<file path="src/rtl/aes_round_sequencer.sv">
// Iterative AES round controller: sequences initial/middle/final rounds for
// encrypt and decrypt at 128/192/256-bit keys, then holds the result under valid/ready.
module aes_round_sequencer #(
    parameter int IDX_W     = 8,
    parameter bit ALLOW_192 = 1'b1,
    parameter bit ALLOW_256 = 1'b1
) (
    input  logic             clk,
    input  logic             reset,
    input  logic             in_valid,
    output logic             in_ready,
    input  logic             decrypt,
    input  logic [1:0]       key_len,
    input  logic             flush,
    output logic [1:0]       round_sel,
    output logic [IDX_W-1:0] round_idx,
    output logic             state_we,
    output logic             out_valid,
    input  logic             out_ready,
    output logic             busy,
    output logic             err
);

    typedef enum logic [2:0] {
        S_IDLE, S_INIT, S_ROUND, S_FINAL, S_DONE
    } state_t;

    localparam logic [1:0] SEL_NONE  = 2'b00;
    localparam logic [1:0] SEL_INIT  = 2'b01;
    localparam logic [1:0] SEL_MID   = 2'b10;
    localparam logic [1:0] SEL_FINAL = 2'b11;

    state_t     state;
    logic       dec_q;
    logic [3:0] nr_q;
    logic [3:0] cnt;
    logic       to_idle;
    logic       last_mid;

    function automatic logic [3:0] nr_of(input logic [1:0] kl);
        case (kl)
            2'b00:   nr_of = 4'd10;
            2'b01:   nr_of = 4'd12;
            default: nr_of = 4'd14;
        endcase
    endfunction

    function automatic logic key_legal(input logic [1:0] kl);
        case (kl)
            2'b00:   key_legal = 1'b1;
            2'b01:   key_legal = ALLOW_192;
            2'b10:   key_legal = ALLOW_256;
            default: key_legal = 1'b0;
        endcase
    endfunction

    // Leaving for IDLE either aborts the block (flush) or completes the handshake.
    assign to_idle  = (state != S_IDLE && flush) || (state == S_DONE && out_ready);
    assign last_mid = dec_q ? (cnt == 4'd1) : (cnt == nr_q - 4'd1);
    assign round_idx = IDX_W'(cnt);

    always_ff @(posedge clk or posedge reset) begin
        if (reset) begin
            state     <= S_IDLE;
            dec_q     <= 1'b0;
            nr_q      <= 4'd0;
            cnt       <= 4'd0;
            round_sel <= SEL_NONE;
            state_we  <= 1'b0;
            out_valid <= 1'b0;
            in_ready  <= 1'b1;
            busy      <= 1'b0;
            err       <= 1'b0;
        end else begin
            err <= 1'b0;
            if (to_idle) begin
                state     <= S_IDLE;
                cnt       <= 4'd0;
                round_sel <= SEL_NONE;
                state_we  <= 1'b0;
                out_valid <= 1'b0;
                busy      <= 1'b0;
                in_ready  <= 1'b1;
            end else begin
                case (state)
                    S_IDLE: begin
                        if (in_valid) begin
                            if (key_legal(key_len)) begin
                                state     <= S_INIT;
                                dec_q     <= decrypt;
                                nr_q      <= nr_of(key_len);
                                cnt       <= decrypt ? nr_of(key_len) : 4'd0;
                                round_sel <= SEL_INIT;
                                state_we  <= 1'b1;
                                busy      <= 1'b1;
                                in_ready  <= 1'b0;
                            end else begin
                                err <= 1'b1;
                            end
                        end
                    end
                    S_INIT: begin
                        state     <= S_ROUND;
                        cnt       <= dec_q ? nr_q - 4'd1 : 4'd1;
                        round_sel <= SEL_MID;
                    end
                    S_ROUND: begin
                        if (last_mid) begin
                            state     <= S_FINAL;
                            cnt       <= dec_q ? 4'd0 : nr_q;
                            round_sel <= SEL_FINAL;
                        end else begin
                            cnt <= dec_q ? cnt - 4'd1 : cnt + 4'd1;
                        end
                    end
                    S_FINAL: begin
                        // round_idx keeps its final-round value while the result is held
                        state     <= S_DONE;
                        round_sel <= SEL_NONE;
                        state_we  <= 1'b0;
                        busy      <= 1'b0;
                        out_valid <= 1'b1;
                    end
                    S_DONE: begin
                        state <= S_DONE;
                    end
                    default: begin
                        state <= S_IDLE;
                    end
                endcase
            end
        end
    end

endmodule

</file>
<file path="config.mk">
export PLATFORM = ihp-sg13g2
export DESIGN_NAME = aes_round_sequencer
export DESIGN_NICKNAME = d
export VERILOG_FILES = /design/src/rtl/aes_round_sequencer.sv
export SDC_FILE = /design/constraint.sdc
export NUM_CORES = 1
export LEC_CHECK = 0
export BUFFER_PORTS_ARGS = -buffer_cell sg13g2_buf_2
export CAP_MARGIN = 25
export CORE_UTILIZATION = 45
export CTS_CLUSTER_DIAMETER = 120
export DETAILED_ROUTE_END_ITERATION = 16
export GPL_ROUTABILITY_DRIVEN = 0
export PLACE_DENSITY = 0.67
export SETUP_SLACK_MARGIN = 0.05
export SLEW_MARGIN = 25
export SYNTH_ARGS = -nofsm -noshare
export SYNTH_HDL_FRONTEND = slang
export SYNTH_SLANG_ARGS = --single-unit
export TNS_END_PERCENT = 20
</file>
<file path="constraint.sdc">
create_clock -name clk -period 1.6 [get_ports clk]
set_clock_uncertainty 0.2 [all_clocks]
set_input_delay 0.16 -clock clk [delete_from_list [all_inputs] [get_ports clk]]
set_output_delay 0.16 -clock clk [all_outputs]
set_load 0.1 [all_outputs]
</file>
# Word-level counts from Yosys, hierarchy flattened
# Cells that the tools add are included.
# totals
reg_bits	18
inputBits	8
output_inout_bits	15
wordCells	84
# classes
add_sub_neg	3
n_eq_ne	11
muxes	39
bitwise	1
reduce_logical	21
# op_table
operator	n
two-way mux 4 bit	8
two-way mux 1 bit	18
two-way mux 3 bit	4
one-hot mux 3 bit (4 select lines)	1
one-hot mux 4 bit (3 select lines)	1
AND reduction 3 bit	4
!= test 3 bit, second input constant	3
two-way mux 2 bit	4
one-hot mux 2 bit (4 select lines)	1
AND reduction 4 bit	2
nonzero test 2 bit	4
subtractor 4 x 1 -> 4 bit, second input constant	2
equality test 3 x 2 -> 1 bit, second input constant	2
one-hot mux 3 bit (2 select lines)	1
nonzero test 3 bit	2
nonzero test 5 bit	1
adder 4 x 1 -> 4 bit, second input constant	1
equality test 4 x 1 -> 1 bit, second input constant	1
equality test 4 bit	1
nonzero test 4 bit	1
equality test 3 x 1 -> 1 bit, second input constant	1
equality test 3 bit, second input constant	1
logical NOT 3 bit	1
OR reduction 3 bit	1
8 further kinds	9

# Logic depth before layout (Yosys ltp)
# Gate-level depths: netlist of the first run.
# logic_depth
ltp_word	10
ltp_mapped	7
depth_no_buf	6

# Least setup slack after synthesis of the first run
# OpenSTA, ideal clock, no wires.
# synth_path
path_kind	flip-flop to flip-flop
startpoint	register cnt[2]
endpoint	register round_sel[0]
setup_ns	0.121
arrival_time_ns	1.223
required_ns	1.279
path_slack_ns	0.056
path_stages_with_launch	7
n_path_buf	0
period_less_slack_ns	1.544
path_cell_list	dfrbpq_1 xor2_1 a22oi_1 o21ai_1 nand3_1 a21o_1 a21o_1
# synth_between
elab_chain_len	4
word_cells_on_any_way	5
cone_classes	eq/ne (3); mux (1); reduce/logical (1)
# synth_rtl
element	line_no	source
start, declared	36	logic [3:0] cnt;
start signal, assigned	92	cnt <= decrypt ? nr_of(key_len) : 4'd0;
start signal, assigned	104	cnt <= dec_q ? nr_q - 4'd1 : 4'd1;
start signal, assigned	110	cnt <= dec_q ? 4'd0 : nr_q;
equality test 4 bit / equality test 4 x 1 -> 1 bit (equally long branches)	59	assign last_mid = dec_q ? (cnt == 4'd1) : (cnt == nr_q - 4'd1);
two-way mux 1 bit (*)	59	
!= test 3 bit (no line) (*)	--	
AND reduction 4 bit (no line) (*)	--	
end signal, assigned	68	round_sel <= SEL_NONE;
end signal, assigned	79	round_sel <= SEL_NONE;
end signal, assigned	93	round_sel <= SEL_INIT;
end, declared	15	output logic [1:0] round_sel,
# Mark *: on every way between the ends. The rest lies on a longest branch, timed or not.
# A chain may end at the register's enable or synchronous reset.

# Final worst setup path of the first run
# layout_path
startpoint	input port key_len[0]
endpoint	register cnt[3]
# layout_between
elab_chain_len	8
word_cells_on_any_way	10
cone_classes	eq/ne (3); mux (4); reduce/logical (3)
# layout_rtl
element	line_no	source
start, declared	13	input logic [1:0] key_len,
equality test 2 x 1 -> 1 bit (tied with other cells)	49	case (kl)
OR reduction 3 bit (no line) (*)	--	
two-way mux 1 bit (*)	49	
two-way mux 1 bit (*)	87	if (in_valid) begin
two-way mux 1 bit (*)	85	case (state)
two-way mux 1 bit (*)	76	if (to_idle) begin
!= test 3 bit (no line) (*)	--	
AND reduction 3 bit (no line) (*)	--	
# Mark *: on every way between the ends. The rest lies on a longest branch, timed or not. The select of a mux whose other input is x is not followed.

==> results of run 1 <==
power groups by stage:
stage / logic (W) / registers (W) / clock network [W]
floorplan: 0.000567 / 0.00115 / 0
global placement: 0.000985 / 0.000865 / 0
detailed placement: 0.000986 / 0.000874 / 0
CTS: 0.00100 / 0.000864 / 0.000171
global route: 0.00107 / 0.000879 / 0.000195
finish: 0.000998 / 0.000864 / 0.000165
registers in the layout, indices dropped and copies added (netlist names):
| signal | flops |
|---|---|
| out_valid | 1 |
| state | 3 |
| cnt | 4 |
| err | 1 |
| busy | 1 |
| nr_q | 3 |
| in_ready | 1 |
| dec_q | 1 |
| round_sel | 2 |
per-layer routing:
layer	global-route usage [%]	share of wire (%)
Metal2	13.3	52
Metal3	8.63	47
Metal4	0	1.5
Metal5	0	0
synth_stat cells:
cell type and number:
a22oi_1 8, and2_1 1, or2_1 3, buf_8 4
xnor2_1 2, a21oi_2 1, nor2b_1 6, nand2b_1 5
or4_1 1, or3_1 2, nand3b_1 2, nor2_1 14
nor3_1 2, and3_1 1, tielo 1, dfrbpq_1 17
a21o_1 7, nand2_1 8, nand3_1 6, buf_1 6
a221oi_1 1, inv_1 11, a21oi_1 5, mux2_1 1
xor2_1 2, o21ai_1 20, buf_4 1
final timing paths:
path                       startpoint           end  cells past startpoint
setup reg to reg             state[0]  round_sel[1]                      6
hold / removal              out_ready     out_valid                      4
setup / recovery           key_len[0]        cnt[3]                      8
hold reg to reg              in_ready      in_ready                      2
min in group asynchronous       reset           err                      3
max in group asynchronous       reset         dec_q                      4
layout make-up:
type | instances | share of cell area, %
clock inverter | 3 | 0.707
tie | 4 | 1.26
clock buffer | 5 | 1.96
timing repair buffer | 38 | 16.1
inverter | 11 | 2.59
sequential | 17 | 36.1
multi-input combinational | 98 | 41.3
kinds of logic (layout without fill, tap and decap cells):
logic type	count (synthesis)	in the layout	share of synthesized area, %
XOR/XNOR	4	4	2.89
multiplexers	1	1	0.904
AND/OR/NAND/NOR	51	51	22.2
other	1	4	0.362
flip-flops	17	17	41.5
AO/OA/AOI/OAI	42	42	21.5
buffers and inverters	22	57	10.6
through the flow:
step	total power (W)	utilization, %	area, um2
after floorplan	0.00171	-	2030
after global placement	0.00185	50.1	2130
after detailed placement	0.00186	50.1	2130
after CTS	0.00203	54.3	2310
after global routing	0.00214	54.3	2310
final	0.00203	54.3	2310
critical path: cells and delay by family:
kind / cells / cell delay, ps
buffers and inverters: 2 / 430
AOI/OAI and AO/OA: 3 / 360
and+or+nand+nor: 3 / 370
==> flow_summary.toml, run 1 <==
[power]
p_leak_nw = 129
pwr-share-comb_pct = 49.2
switching_share_pct = 44.2
ir_drop_v = 0.00868
seqPwrFrac_pct = 42.6
p_per_area_nw_per_um2 = 877
p_int_w = 0.00113
p_clk_share_pct = 8.1
p_sw_w = 0.000896

[finish]
syn2layout_area_growth_pct = 15.1
n_fill_cell = 263
drive_gt1_share_pct = 13.6
final_common_cell = "buf_2"
nNetsFinal = 183
antennaDiodeCount = 0
final_cell_mix = "23 x buf_2, 20 x o21ai_1, 17 x dfrbpq_1"
final_cells = 176
multiInputGateArea_um2 = 954
register_area_um2 = 833

[drt]
drtIter0Drc = 48
detail_route.drc_violations = 0
viasPerCell = 5.88
routed-via-count = 1035
metal3WireLength_um = 1750
firstDrtPassIters = 4
wl_per_cell_um = 21.3
antenna_left = 0
wl_um = 3750
wl_metal2_um = 1940
dr_wl_metal4_um = 56

[floorplanning]
nWellTaps = 0
core_um2 = 4260
num_rows = 17
start_util_pct = 47.1
die_w_um = 102
io_pins = 23
die_y_um = 102
die_area_um2 = 10400

[synthesis]
yosys.cell_types.count = 27
synthesis.area_um2 = 2010
synth_top_cell_area_share_pct = 41.5
synth_area_per_cell_um2 = 14.5
yosys.area.top_type = "dfrbpq_1"
synth_seq_cells = 17
seq_area_frac_synth_pct = 41.5
yosys_warnings = 1
synthTopCellsByArea = "dfrbpq_1 42%, o21ai_1 9.0%, nor2_1 5.1%"
synth_cells = 138

[worst_setup_path]
crit_chain = "dlygate4sd3_1 -> buf_2 -> nand2_1 -> a21oi_1 -> or2_1 -> nor3_1 -> o21ai_1 -> o21ai_1"
start_kind = "input port"
r2r_setup_slack_ps = 180
critPathMostFrequentCell = "o21ai_1"
worstPathArrival_ps = 1320
critPathSlowestCell = "dlygate4sd3_1"
worstPathRequired_ps = 1480
setup.worst_path.class = "in -> reg"
end_kind = "flop"
cp_max_fo = 5
slowest_delay_ps = 340

[timing]
hold_viol_final = 0
clock.fmax_mhz = 696
tns_ps = 0
worst-slew-pin-transition_ps = 240
fanout_violations = 0
min_period_ps = 1440
slew_headroom_pct = 90.4
setup_slack_ps = 164
min_period_over_period_pct = 89.8
hold_slack_ps = 80.7
finalSetupViolations = 0
rsz0062_at_grt = "false"
slew_violations = 0

[place]
pre_cts_slack_ps = 211
place_inst = 161
port-buffer-count = 18
dp.final_hpwl_um = 2970

[clock_tree]
ctsHoldBuffers = 7
postCtsSetupBuffers = 0
clockBufferDepth = 2
cts_buffers = 5
tritoncts = "built"
root_buffer = "buf_2"
clkSinkCount = 17
cts_max_level = 2
clock_latency_ps = 190
clkTransAtPathRegs_ps = 60
cts_resized = 0

[grt]
grt_pass1_wl_um = 6060
track_usage_pct = 5.33
grt_pass1_vias = 1036
grt_overflow_total = 0
grt_antenna_before_repair = 0
grt_max_degree = 9

[outcome]
status = "completed"

[worst_hold_path]
hp-class = "in -> reg"

[job]
drv_cap = 0
Power figures use the tool's default switching activity.
==> inputs of run 2 (changes only) <==
--- a/config.mk
+++ b/config.mk
@@ -12,6 +12,7 @@
 export DETAILED_ROUTE_END_ITERATION = 16
 export GPL_ROUTABILITY_DRIVEN = 0
 export PLACE_DENSITY = 0.67
+export RECOVER_POWER = 100
 export SETUP_SLACK_MARGIN = 0.05
 export SLEW_MARGIN = 25
 export SYNTH_ARGS = -nofsm -noshare
==> run 2 against run 1 <==
  * Worst setup slack lost 24 ps
  * Routed wire length shrank 0.61%
  * Critical path type unchanged
  * Count of clock-buffer cells in the layout is the same
  * Flip-flop and latch count is the same
  * First-iteration DRC count shrank 4.2%
==> flow_summary.toml, run 2 (synthesis results as in run 1) <==
[timing]
min_period_over_period_pct = 91.3
rsz0062_at_grt = "false"
slew_violations = 0
tns_ps = 0
hold_slack_ps = 80.7
hold_viol_final = 0
clock.fmax_mhz = 685
min_period_ps = 1460
worst-slew-pin-transition_ps = 424
fanout_violations = 0
finalSetupViolations = 0
slew_headroom_pct = 83.1

[worst_setup_path]
end_kind = "flop"
start_kind = "input port"
worstPathRequired_ps = 1480
cp_max_fo = 5
worstPathArrival_ps = 1340
setup.worst_path.class = "in -> reg"

[clock_tree]
cts_buffers = 5
clock_latency_ps = 190
cts_resized = 0
clkTransAtPathRegs_ps = 60
tritoncts = "built"
clockBufferDepth = 2
cts_max_level = 2
clkSinkCount = 17
root_buffer = "buf_2"

[finish]
antennaDiodeCount = 0
final_common_cell = "buf_1"
largest_reg_flops = 4
largest-register = "cnt"
top_regs = "cnt (4), nr_q (3), state (3)"
final_cells = 176
syn2layout_area_growth_pct = 14.0
final_core_util_pct = 53.8
nNetsFinal = 183
drive_gt1_share_pct = 6.82
final_cell_mix = "25 x buf_1, 20 x o21ai_1, 17 x dfrbpq_1"
n_fill_cell = 268

[floorplanning]
nWellTaps = 0
die_w_um = 102
core_um2 = 4260
die_y_um = 102
die_area_um2 = 10400
num_rows = 17
io_pins = 23
start_util_pct = 47.1

[place]
place_inst = 161
dp.final_hpwl_um = 2970
port-buffer-count = 18

[grt]
track_usage_pct = 5.33
gr-usage-metal4_pct = 0
grt_pass1_vias = 1036
grt_pass1_wl_um = 6060
grt_max_degree = 9
grt_antenna_before_repair = 0
grt_use_metal3_pct = 8.63
grt_overflow_total = 0
metal2_usage_pct = 13.3
top_usage_layer = "Metal2"

[drt]
drtIter0Drc = 46
viasPerCell = 5.86
wl_per_cell_um = 21.2
wl_um = 3720
firstDrtPassIters = 4
detail_route.drc_violations = 0
antenna_left = 0
routed-via-count = 1032

[outcome]
status = "completed"

[power]
p_leak_nw = 129
p_per_area_nw_per_um2 = 874
ir_drop_v = 0.00681
power.total_w = 0.00200

[job]
drv_cap = 0

[worst_hold_path]
hp-class = "in -> reg"
run 2: changes by cell type in the layout (fill, tap and decap cells not counted):
cell	delta
buf_2	-12
buf_1	+12
run 2: cell type report:
cell class	instances	area [um2]	area share (%)
multi-input combinational	98	954	41.7
sequential	17	833	36.4
timing repair buffer	38	350	15.3
inverter	11	59.9	2.62
clock buffer	5	45.4	1.98
tie	4	29.0	1.27
clock inverter	3	16.3	0.714
run 2: power by group:
| part | internal (W) | switching (W) | total [W] |
|---|---|---|---|
| Combinational | 0.000268 | 0.000704 | 0.000972 |
| Sequential | 0.000769 | 0.0000927 | 0.000862 |
| Clock | 0.0000676 | 0.0000975 | 0.000165 |
| Total | 0.00111 | 0.000894 | 0.00200 |
run 2: worst max-delay path, stage by stage:
cell and delay [ps]:
dlygate4sd3_1 340, buf_1 100, nand2_1 120, a21oi_1 210, or2_1 190, nor3_1 70
o21ai_1 90, o21ai_1 60
run 2: worst paths after layout:
kind | startpoint | end | slack [ps] | cells past startpoint
max | key_len[0] | cnt[3] | 140 | 8
min | out_ready | out_valid | 80 | 4
max reg2reg | state[0] | round_sel[1] | 190 | 6
min reg2reg | busy | busy | 110 | 2
max in group asynchronous | reset | dec_q | 530 | 4
min in group asynchronous | reset | err | 360 | 3
run 2: metrics by stage:
step	worst slack [ps]	area, um2
floorplan	56.1	2030
global placement	227	2130
detailed placement	211	2130
CTS	174	2310
global route	54.4	2290
finish	139	2290
run 2: per-layer routing:
layer | share of wire (%) | vias to the layer above | routed length, um
Metal3 | 47 | 14 | 1750
Metal1 | - | 550 | -
Metal2 | 52 | 468 | 1920
Metal5 | 0 | - | 0
Metal4 | 1.3 | 0 | 48
run 2: repair_timing:
action / in CTS / in global routing
setup endpoints to repair: 0 / 0
hold endpoints to repair: 7 / 0
hold buffers: 7 / 0
setup buffers: 0 / 0
==> inputs of run 3 (changes only) <==
--- a/config.mk
+++ b/config.mk
@@ -7,6 +7,7 @@
 export LEC_CHECK = 0
 export BUFFER_PORTS_ARGS = -buffer_cell sg13g2_buf_2
 export CAP_MARGIN = 25
+export CORE_MARGIN = 20
 export CORE_UTILIZATION = 45
 export CTS_CLUSTER_DIAMETER = 120
 export DETAILED_ROUTE_END_ITERATION = 16
==> run 3 against run 2 <==
  * Routed wire length is 7.4% higher
  * Global-route usage fell by 0.071 points
  * Critical path depth unchanged
  * Sequential power rose by 0.5%
  * Worst setup slack improved by 25 ps
  * Combinational power rose by 0.5%
  * Final cell count stayed put
  * Cell area is 0.24% lower
  * Clock power increased by 4%
  * Total power is 0.67% higher
  * Via count rose by 5.0%
  * Worst hold slack worse by 1.3 ps
  * Largest cell class unchanged
  * Largest power group unchanged
==> flow_summary.toml, run 3 (synthesis results as in run 1) <==
[timing]
clock.fmax_mhz = 697
slew_violations = 0
fanout_violations = 0
min_period_ps = 1440
hold_viol_final = 0
rsz0062_at_grt = "false"
hold_slack_ps = 79.4
setup_slack_ps = 164
tns_ps = 0
worst-slew-pin-transition_ps = 422
min_period_over_period_pct = 89.7
finalSetupViolations = 0
slew_headroom_pct = 83.2

[floorplanning]
io_pins = 23
die_y_um = 107
start_util_pct = 50.1
num_rows = 16
nWellTaps = 0
die_w_um = 107
die_area_um2 = 11400
core_um2 = 4010

[drt]
metal3WireLength_um = 1770
top_layer = "Metal4"
drtIter0Drc = 70
routed-via-count = 1084
antenna_left = 0
detail_route.drc_violations = 0
wl_um = 4000
firstDrtPassIters = 4
viasPerCell = 6.16
wl_per_cell_um = 22.7
wl_metal2_um = 2070
dr_wl_metal4_um = 161

[worst_setup_path]
worstPathRequired_ps = 1480
cp_max_fo = 5
end_kind = "flop"
setup.worst_path.class = "in -> reg"
worstPathArrival_ps = 1320
start_kind = "input port"

[worst_hold_path]
hp-class = "in -> reg"

[power]
p_leak_nw = 117
ir_drop_v = 0.00563
p_per_area_nw_per_um2 = 882

[grt]
grt_pass1_vias = 1098
grt_overflow_total = 0
grt_max_degree = 9
grt_pass1_wl_um = 6470
grt_antenna_before_repair = 0
track_usage_pct = 5.26

[clock_tree]
root_buffer = "buf_2"
clkTransAtPathRegs_ps = 60
cts_buffers = 5
tritoncts = "built"
clock_latency_ps = 190
postCtsSetupBuffers = 0
clkSinkCount = 17
clockBufferDepth = 2
cts_max_level = 2

[finish]
top_regs = "cnt (4), nr_q (3), state (3)"
drive_gt1_share_pct = 6.25
antennaDiodeCount = 0
final_common_cell = "buf_1"
syn2layout_area_growth_pct = 13.7
largest-register = "cnt"
nNetsFinal = 183
largest_reg_flops = 4
final_cell_mix = "25 x buf_1, 20 x o21ai_1, 17 x dfrbpq_1"

[place]
dp.final_hpwl_um = 3030
port-buffer-count = 18
pre_cts_slack_ps = 265

[job]
drv_cap = 0

[outcome]
status = "completed"
==> run 3: cell types whose count changed in the layout (fill, tap and decap cells not counted) <==
cell / change
a21oi_1: +1
a21oi_2: -1
==> run 3: per-stage QoR <==
stage                     power [W]  instance area [um2]  util [%]  cells
after CTS                   0.00205                 2310      57.7    176
after floorplan             0.00171                 2030         -    141
after global placement      0.00185                 2130      53.3    161
after detailed placement    0.00186                 2130      53.3    161
final                       0.00201                 2280      57.0    176
after global routing        0.00213                 2280      57.0    176
==> run 3: critical path, stage by stage <==
cell and delay, ps:
dlygate4sd3_1 340, buf_1 100, nand2_1 110, a21oi_1 200, or2_1 180, nor3_1 70, o21ai_1 90, o21ai_1 50
==> run 3: power by group <==
group	total, W	switching, W	internal (W)
clock network	0.000171	0.000103	0.0000677
registers	0.000866	0.0000966	0.000769
logic	0.000977	0.000710	0.000267
==> run 3: area by class of cell <==
class / instances / area, um2
Clock inverter: 3 / 16.3
Inverter: 11 / 59.9
Clock buffer: 5 / 45.4
Multi-Input combinational cell: 98 / 949
Tie cell: 4 / 29.0
Sequential cell: 17 / 833
Timing Repair Buffer: 38 / 350
Fill cell: 241 / 1720
==> run 3: final timing paths <==
check	from	endpoint	slack [ps]	cells past startpoint
max reg2reg	state[2]	err	170	5
max	key_len[0]	cnt[3]	160	8
min	flush	state[2]	80	3
max in group asynchronous	reset	nr_q[1]	520	4
min in group asynchronous	reset	err	370	3
min reg2reg	in_ready	in_ready	110	2
==> run 3: routing by layer <==
layer | GRT usage [%] | up-vias
Metal5 | 0 | -
Metal4 | 0.131 | 0
Metal3 | 8.19 | 34
Metal2 | 13.4 | 502
Metal1 | - | 548
==> run 3: repair_timing <==
action,4_1_cts,5_1_grt
endpoints found under the hold margin,6,0
hold buffers,7,0
resized for setup,0,0
